`config.mk`:
```
export PLATFORM = ihp-sg13g2
export DESIGN_NAME = pipeline_sequencer
export DESIGN_NICKNAME = d
export VERILOG_FILES = /design/src/rtl/pipeline_sequencer.sv
export SDC_FILE = /design/constraint.sdc
export NUM_CORES = 1
export LEC_CHECK = 0
export BUFFER_PORTS_ARGS = -buffer_cell sg13g2_buf_2
export CORE_UTILIZATION = 57
export DETAILED_ROUTE_END_ITERATION = 10
export PLACE_DENSITY = 0.85
export SLEW_MARGIN = 30
export SYNTH_ARGS = -nofsm -noshare
export SYNTH_HDL_FRONTEND = slang
export SYNTH_SLANG_ARGS = --single-unit
```
`constraint.sdc`:
```
create_clock -name clk -period 1.97 [get_ports clk]
set_input_delay 0.197 -clock clk [delete_from_list [all_inputs] [get_ports clk]]
set_output_delay 0.197 -clock clk [all_outputs]
set_load 0.05 [all_outputs]
```
`src/rtl/pipeline_sequencer.sv`:
```
// ---------------------------------------------------------------------------
// pipeline_sequencer
//   Parametrised stage sequencer for the multi-stage core. It produces a
//   clock-enable (advance) for all stage registers instead of gating the
//   clock. It also tracks the current stage, counts retired instructions
//   with saturation, and holds a sticky error halt.
//
//   Optional feature: define SINGLE_STEP_EN to add the step_mode/step_request
//   debug ports. With the ports present, one request grants exactly one
//   instruction (NUM_STAGES advances).
//
// Parameters
//   NUM_STAGES     stages per instruction (>=2); stage NUM_STAGES-1 is writeback
//   INITIAL_DELAY  cycles after reset with advance held low (0 = none)
//   COUNT_W        width of retired_count
//
// Ports
//   clk            system clock, all logic on posedge
//   reset          synchronous, active-high
//   stall_request  hold current stage (memory stall), level-sensitive
//   error_in       fault from error_propagation, level-sensitive
//   step_mode      [SINGLE_STEP_EN] 1 = single-step gating active
//   step_request   [SINGLE_STEP_EN] one-cycle pulse grants one instruction
//   advance        clock enable: stage registers update this cycle
//   stage_onehot   one-hot current stage
//   current_stage  binary current stage
//   commit         writeback retires this cycle
//   halted         sticky error halt
//   warmup         high while in initial delay
//   retired_count  instructions committed since reset (saturating)
// ---------------------------------------------------------------------------
module pipeline_sequencer #(
    parameter int NUM_STAGES    = 4,
    parameter int INITIAL_DELAY = 0,
    parameter int COUNT_W       = 32
) (
    input  logic                          clk,
    input  logic                          reset,
    input  logic                          stall_request,
    input  logic                          error_in,
`ifdef SINGLE_STEP_EN
    input  logic                          step_mode,
    input  logic                          step_request,
`endif
    output logic                          advance,
    output logic [NUM_STAGES-1:0]         stage_onehot,
    output logic [$clog2(NUM_STAGES)-1:0] current_stage,
    output logic                          commit,
    output logic                          halted,
    output logic                          warmup,
    output logic [COUNT_W-1:0]            retired_count
);

    localparam int STAGE_W = $clog2(NUM_STAGES);
    localparam int DELAY_W = (INITIAL_DELAY > 1) ? $clog2(INITIAL_DELAY) : 1;

    localparam logic [STAGE_W-1:0] LAST_STAGE = STAGE_W'(NUM_STAGES - 1);
    localparam logic [STAGE_W-1:0] STAGE_ONE  = STAGE_W'(1);
    localparam logic [DELAY_W-1:0] DELAY_LAST =
        DELAY_W'((INITIAL_DELAY > 0) ? INITIAL_DELAY - 1 : 0);
    localparam logic [DELAY_W-1:0] DELAY_ONE  = DELAY_W'(1);
    localparam logic [COUNT_W-1:0] COUNT_ONE  = COUNT_W'(1);
    localparam logic               WARMUP_RST = (INITIAL_DELAY != 0);

    logic [STAGE_W-1:0] stage_q,   stage_d;
    logic [DELAY_W-1:0] delay_q,   delay_d;
    logic               warmup_q,  warmup_d;
    logic               halted_q,  halted_d;
    logic [COUNT_W-1:0] retired_q, retired_d;
    logic               step_ok;
    logic               last_stage;

`ifdef SINGLE_STEP_EN
    logic               token_q,   token_d;
`endif

    // NOTE: every combinational output gets a default before any branch, so
    // no path leaves a signal unassigned and no latch is inferred.
    always_comb begin
        step_ok = 1'b1;
`ifdef SINGLE_STEP_EN
        step_ok = !step_mode || token_q;
`endif
        last_stage = (stage_q == LAST_STAGE);

        // Reset is folded in so the enable is never high while the
        // registers are being forced back to their reset state.
        advance = !reset && !warmup_q && !halted_q && !error_in
                  && !stall_request && step_ok;
        commit  = advance && last_stage;

        stage_d = stage_q;
        if (advance) begin
            stage_d = last_stage ? '0 : stage_q + STAGE_ONE;
        end

        // warmup drops on the edge where the counter reaches INITIAL_DELAY-1,
        // giving exactly INITIAL_DELAY cycles with advance low.
        delay_d  = delay_q;
        warmup_d = warmup_q;
        if (warmup_q) begin
            delay_d = delay_q + DELAY_ONE;
            if (delay_q == DELAY_LAST) begin
                warmup_d = 1'b0;
            end
        end

        // Faults during warmup are ignored; otherwise halt is sticky.
        halted_d = halted_q || (error_in && !warmup_q);

        retired_d = retired_q;
        if (commit && !(&retired_q)) begin
            retired_d = retired_q + COUNT_ONE;
        end

`ifdef SINGLE_STEP_EN
        // A request wins over a coinciding commit so it is never lost.
        token_d = token_q;
        if (step_request) begin
            token_d = 1'b1;
        end else if (commit) begin
            token_d = 1'b0;
        end
`endif
    end

    // NOTE: sequential state uses non-blocking assignments so every flop
    // samples its _d value from before the edge.
    always_ff @(posedge clk) begin
        // NOTE: the design has no memory arrays; every flop has a reset value
        // so the sequencer restarts cleanly from stage 0.
        if (reset) begin
            stage_q   <= '0;
            delay_q   <= '0;
            warmup_q  <= WARMUP_RST;
            halted_q  <= 1'b0;
            retired_q <= '0;
`ifdef SINGLE_STEP_EN
            token_q   <= 1'b0;
`endif
        end else begin
            stage_q   <= stage_d;
            delay_q   <= delay_d;
            warmup_q  <= warmup_d;
            halted_q  <= halted_d;
            retired_q <= retired_d;
`ifdef SINGLE_STEP_EN
            token_q   <= token_d;
`endif
        end
    end

    assign current_stage = stage_q;
    assign stage_onehot  = NUM_STAGES'(1) << stage_q;
    assign warmup        = warmup_q;
    assign halted        = halted_q;
    assign retired_count = retired_q;

endmodule

```
==> impl_metrics.yaml, run 1 <==
status:
  outcome: "finished, final reports clean"
clock_network:
  cts.path.max_buffers: 2
  clk_pin_slew_worst_paths_ps: 40
  cts_setup_buffers: 0
  cts_hold_buf: 0
  cts_sinks: 37
  ctsRootBufferMaster: "buf_4"
  cts_buffers: 9
  cts_tree: "done"
  htree_levels: 3
  clk_latency_ps: 230
  cts.repair.resized: 0
worst_setup_path:
  worst-setup-path-type: "reg2reg"
  reg2reg_setup_slack_ps: 460
  cp-start-kind: "register"
  cp.required_ps: 2080
  crit_buf_inv: 2
  cp_top_family: "simple AND/OR/NAND/NOR gates"
  cp_slowest_cell: "or4_1"
  cp-end-kind: "register"
  critPathMaxStageDelay_ps: 240
  path_cells: "or4_1 -> or2_2 -> inv_4 -> buf_1 -> nand3_1 -> nor3_1 -> mux2_1"
  crit_path_max_fanout: 6
  worstPathArrival_ps: 1610
drt:
  firstDrtPassIters: 4
  route.vias.total: 1865
  ant_nets: 0
  drc: 0
  vias_per_cell: 5.686
  wl_per_cell_um: 20.82
  drt_iter0_markers: 87
  wirelength_um: 6828
die:
  die_w_um: 116.0
  initial_core_util_pct: 58.36
  die_area_mm2: 0.01345
  dieHeight_um: 116.0
  io_pins: 46
  core_area_mm2: 0.006401
  fp-row-count: 21
  nWellTaps: 0
logic_synthesis:
  syn_inst: 233
  synth_top_area_cell: "dfrbpq_1"
  synth-seq-area-share_pct: 48.52
  synth_cell_type_count: 30
  synthFlopType: "dfrbpq_1"
  ys_ff_latch: 37
  avgSynthCellArea_um2: 16.03
  yosysWarnings: 1
  netlist_area_mm2: 0.003736
  synth_area_leaders: "dfrbpq_1 (49%), nor2_1 (5.1%), mux2_1 (4.9%)"
  yosys.area.top_type_share_pct: 48.52
power_and_ir_drop:
  power.total_w: 0.001400
  clockPowerShare_pct: 24.2
  p_int_w: 0.001198
  ir_drop_mv: 2.746
  p_comb_share_pct: 3.0
  p_switching_w: 0.0002015
  p_seq_share_pct: 72.8
  swShare_pct: 14.39
  power_density_mw_per_mm2: 307.2
  leakage_nw: 132.0
timing:
  rsz0062_at_grt: "no"
  max_slew_margin_pct: 87.96
  drv_fanout: 0
  finalHoldViolations: 0
  worstMarginPinSlew_ps: 301.9
  period_share_pct: 76.43
  period_minus_slack_ps: 1506
  setup_viol: 0
  finalSetupTns_ps: 0
  fin_skew_ps: 5.100
  timing.fmax_ghz: 0.6642
  drv_slew: 0
hold_path:
  holdCritPathClass: "in2reg"
cells_and_area:
  multiInputGateArea_mm2: 0.001755
  drive_above_1_share_pct: 18.29
  diodes: 0
  final_cell_mix: "buf_2 (45), dfrbpq_1 (37), tiehi (37)"
  final_common_cell: "buf_2"
  fin_nets: 331
  seq_area_mm2: 0.001813
  area_growth_pct: 21.95
  fin_area_mm2: 0.004556
  fillers: 323
grt:
  first_global_vias: 1843
  grt.busiest_layer: "Metal2"
  metal4_usage_pct: 0
  antenna_found_initial: 0
  grt_usage_pct: 7.160
  grt_max_degree: 9
  use_metal3_pct: 10.65
  grt-ovfl-total: 0
  use_metal2_pct: 19.11
  grt_pass1_wl_um: 10940
placement:
  place_hpwl_um: 5334
  port-buffer-count: 45
  place_area_mm2: 0.004409
  gp_congestion: 0.5251
run:
  cap_viol_max_count: 0
==> cell type report <==
cell class / instances / area share [%]
sequential: 37 / 39.79
tie: 37 / 5.894
clock buffer: 9 / 2.867
multi-input combinational: 171 / 38.51
timing repair buffer: 55 / 10.55
clock inverter: 3 / 0.3584
inverter: 16 / 2.031
==> per-stage QoR <==
| step | setup WS (ps) | instances | util (%) | hold slack, ps |
|---|---|---|---|---|
| global route | 357.2 | 328 | 71.17 | 153.6 |
| CTS | 486.8 | 328 | 71.17 | 153.4 |
| finish | 464.3 | 328 | 71.17 | 163.2 |
| floorplan | 473.4 | 269 | - | 269.1 |
| global placement | 458.6 | 316 | 68.88 | 279.9 |
| detailed placement | 425.5 | 316 | 68.88 | 276.4 |
==> power by group through the flow <==
| stage | clock (W) | sequential, W | combinational, W |
|---|---|---|---|
| after global routing | 0.000384 | 0.00102 | 0.0000469 |
| after floorplan | 0 | 0.00103 | 0.0000261 |
| final | 0.000339 | 0.00102 | 0.0000417 |
| after detailed placement | 0 | 0.00103 | 0.0000407 |
| after global placement | 0 | 0.00103 | 0.0000399 |
| after CTS | 0.000350 | 0.00102 | 0.0000408 |
==> cells in the mapped netlist, drive strengths merged (2+ instances only) <==
library cell  number
and2               3
and4               3
xnor2              4
nand4              9
or2                2
or3               10
buf                8
nand2             11
and3               6
or4                4
o21ai             14
nor2b             13
dfrbpq            37
mux2              10
nand3             15
inv               16
nor4               3
a21oi             18
nor2              26
nor3              18
==> metal layers <==
metal   wire length [µm]  vias to the layer above
Metal5                 0                        -
Metal4               218                        0
Metal3              2960                       40
Metal1                 -                     1000
Metal2              3648                      825
==> cell families (layout without fill, tap and decap cells) <==
| kind of cell | Yosys count | in the layout | share of synthesized area [%] |
|---|---|---|---|
| xor+xnor | 5 | 5 | 1.943 |
| flops | 37 | 37 | 48.52 |
| simple gates | 124 | 124 | 32.39 |
| other cells | 1 | 37 | 0.1943 |
| compound gates | 32 | 32 | 7.771 |
| mux | 10 | 10 | 4.857 |
| buf+inv | 24 | 83 | 4.322 |
==> sequential cells by signal, summed over array words and instances, names as in the netlist <==
signal         count
retired_count     32
delay_q            1
warmup             1
halted             1
current_stage      2
==> tightest hold or removal path, delay by kind of cell <==
| family | cells | cell delay (ps) |
|---|---|---|
| compound gates | 1 | 70 |
| buf+inv | 1 | 60 |
| simple gates | 1 | 30 |
==> worst paths after layout <==
path                         from  cells after the start                              to
min                      error_in                      3               halted$_SDFF_PP0_
max             warmup$_SDFF_PP0_                      7  retired_count[17]$_SDFFE_PP0P_
min reg2reg  delay_q$_SDFFE_PP0P_                      1               warmup$_SDFF_PP0_
max reg2reg     warmup$_SDFF_PP0_                      7  retired_count[17]$_SDFFE_PP0P_
(Power assumes the default switching activity.)
==> run 2: changes to the inputs <==
--- a/config.mk
+++ b/config.mk
@@ -6,9 +6,9 @@
 export NUM_CORES = 1
 export LEC_CHECK = 0
 export BUFFER_PORTS_ARGS = -buffer_cell sg13g2_buf_2
-export CORE_UTILIZATION = 57
+export CORE_UTILIZATION = 50
 export DETAILED_ROUTE_END_ITERATION = 10
-export PLACE_DENSITY = 0.85
+export PLACE_DENSITY = 0.79
 export SLEW_MARGIN = 30
 export SYNTH_ARGS = -nofsm -noshare
 export SYNTH_HDL_FRONTEND = slang
==> constraint.sdc (replaced) <==
create_clock -name clk -period 1.3 [get_ports clk]
set_input_delay 0.13 -clock clk [delete_from_list [all_inputs] [get_ports clk]]
set_output_delay 0.13 -clock clk [all_outputs]
set_load 0.05 [all_outputs]
==> impl_metrics.yaml, run 2 (synthesis gave the netlist of run 1 again) <==
worst_setup_path:
  r2r-start: "retired_count[15]$_SDFFE_PP0P_"
  cp_top_family: "simple AND/OR/NAND/NOR gates"
  crit_buf_inv: 1
  cp-start-kind: "register"
  cp-end-kind: "register"
  cp_slowest_cell: "or3_2"
  worst-setup-path-type: "reg2reg"
  reg2reg_setup_slack_ps: -20
  critPathMaxStageDelay_ps: 220
  crit_path_max_fanout: 5
  r2r_cells: 6
  r2r-end: "retired_count[27]$_SDFFE_PP0P_"
  cp.required_ps: 1410
  worstPathArrival_ps: 1430
  path_cells: "nand4_1 -> buf_2 -> or3_2 -> nor4_2 -> and3_1 -> mux2_1"
grt:
  grt-ovfl-total: 0
  grt_max_degree: 9
  grt_pass1_wl_um: 12010
  first_global_vias: 1957
  antenna_found_initial: 0
  grt_usage_pct: 7.398
die:
  io_pins: 46
  nWellTaps: 0
  core_area_mm2: 0.007145
  fp-row-count: 22
  dieHeight_um: 121.4
  die_area_mm2: 0.01475
  die_w_um: 121.4
  initial_core_util_pct: 52.29
timing:
  fin_skew_ps: 3.607
  drv_fanout: 0
  period_share_pct: 101.3
  fin_ws_ps: -17.08
  worstMarginPinSlew_ps: 199.4
  rsz0062_at_grt: "yes"
  finalSetupTns_ps: -28.18
  setup_viol: 2
  finalHoldViolations: 0
  period_minus_slack_ps: 1317
  drv_slew: 0
  max_slew_margin_pct: 92.05
  timing.fmax_ghz: 0.7593
drt:
  wirelength_um: 8128
  firstDrtPassIters: 4
  wl_per_cell_um: 21.73
  drc: 0
  drt_iter0_markers: 148
  vias_per_cell: 5.620
  route.vias.total: 2102
  ant_nets: 0
hold_path:
  hold_path_depth: 3
  hold_start: "error_in"
  holdCritPathClass: "in2reg"
  hold_path_end: "halted$_SDFF_PP0_"
clock_network:
  clk_pin_slew_worst_paths_ps: 40
  cts_buffers: 9
  ctsRootBufferMaster: "buf_4"
  cts_tree: "done"
  htree_levels: 3
  clk_latency_ps: 230
  cts.path.max_buffers: 2
  cts_sinks: 37
cells_and_area:
  utilization_pct: 71.79
  diodes: 0
  final_cell_mix: "buf_2 (49), buf_1 (47), tiehi (37)"
  area_growth_pct: 37.30
  largest_register_ffs: 32
  fillers: 352
  fin_nets: 375
  drive_above_1_share_pct: 32.09
  final_common_cell: "buf_2"
power_and_ir_drop:
  clockPowerShare_pct: 25.3
  leakage_nw: 150.4
  p_seq_share_pct: 71.6
  swShare_pct: 14.93
  p_comb_share_pct: 3.0
  ir_drop_mv: 7.001
  p_switching_w: 0.0003228
  power.total_w: 0.002162
  p_int_w: 0.001839
  power_density_mw_per_mm2: 421.6
placement:
  gp_congestion: 0.4911
  port-buffer-count: 45
  place_hpwl_um: 6017
status:
  violations: "setup timing"
  outcome: "finished with violations"
run:
  cap_viol_max_count: 0
run 2: worst reg2reg max path, delay by kind of cell (launching register included):
kind	cells	stage delay (ps)
AND/OR/NAND/NOR	4	720
buffers and inverters	1	120
flip-flops	1	190
multiplexers	1	180
run 2: metal layers:
layer   GRT usage (%)  routed length, µm  up-vias  part of all wire [%]
Metal5              0                  0        -                     0
Metal4         0.1939                392        0                   4.8
Metal3          10.50               3191       77                    39
Metal2          20.06               4543      927                    56
Metal1              -                  -     1098                     -
run 2: worst max path at each step:
stage	from	to	slack [ps]	depth (start not counted)
after CTS	retired_count[10]$_SDFFE_PP0P_	retired_count[12]$_SDFFE_PP0P_	2	6
after floorplan	retired_count[7]$_SDFFE_PP0P_	retired_count[27]$_SDFFE_PP0P_	-70	6
after detailed placement	retired_count[18]$_SDFFE_PP0P_	retired_count[1]$_SDFFE_PP0P_	-7	6
after global placement	retired_count[18]$_SDFFE_PP0P_	retired_count[31]$_SDFFE_PP0P_	30	7
final	retired_count[15]$_SDFFE_PP0P_	retired_count[27]$_SDFFE_PP0P_	-20	6
after global routing	retired_count[15]$_SDFFE_PP0P_	retired_count[31]$_SDFFE_PP0P_	-120	7
run 2: timing repair:
action                                  CTS  global route
endpoints found under the setup margin    3            26
setup buffers                             0            21
hold buffers                              0             0
pin swaps                                 1            15
gates resized for setup                   5            20
endpoints found under the hold margin     0             0
run 2: power groups by stage:
stage,clock network [W],logic (W),registers (W)
6_report,0.000548,0.0000659,0.00155
5_1_grt,0.000607,0.0000737,0.00155
4_1_cts,0.000558,0.0000637,0.00155
3_5_place_dp,0,0.0000635,0.00157
3_3_place_gp,0,0.0000625,0.00157
2_1_floorplan,0,0.0000396,0.00157
run 2: layout make-up:
cell class                      count  area (µm²)  share of cell area (%)
Timing Repair Buffer               99       870.9                   16.98
Multi-Input combinational cell    171        1854                   36.15
Sequential cell                    37        1874                   36.54
Inverter                           16       99.79                   1.946
Clock buffer                       11       145.2                   2.830
Clock inverter                      3       16.33                  0.3184
Tie cell                           37       268.5                   5.235
run 2: per-stage QoR:
step / std cells / hold WS (ps) / area (µm²) / worst slack [ps]
after floorplan: 269 / 258.2 / 4104 / -68.55
after global placement: 339 / 271.6 / 4678 / 29.60
after detailed placement: 339 / 287.9 / 4678 / -7.429
after CTS: 353 / 104.3 / 4868 / 1.507
after global routing: 374 / 102.7 / 5129 / -125.0
final: 374 / 107.6 / 5129 / -17.08
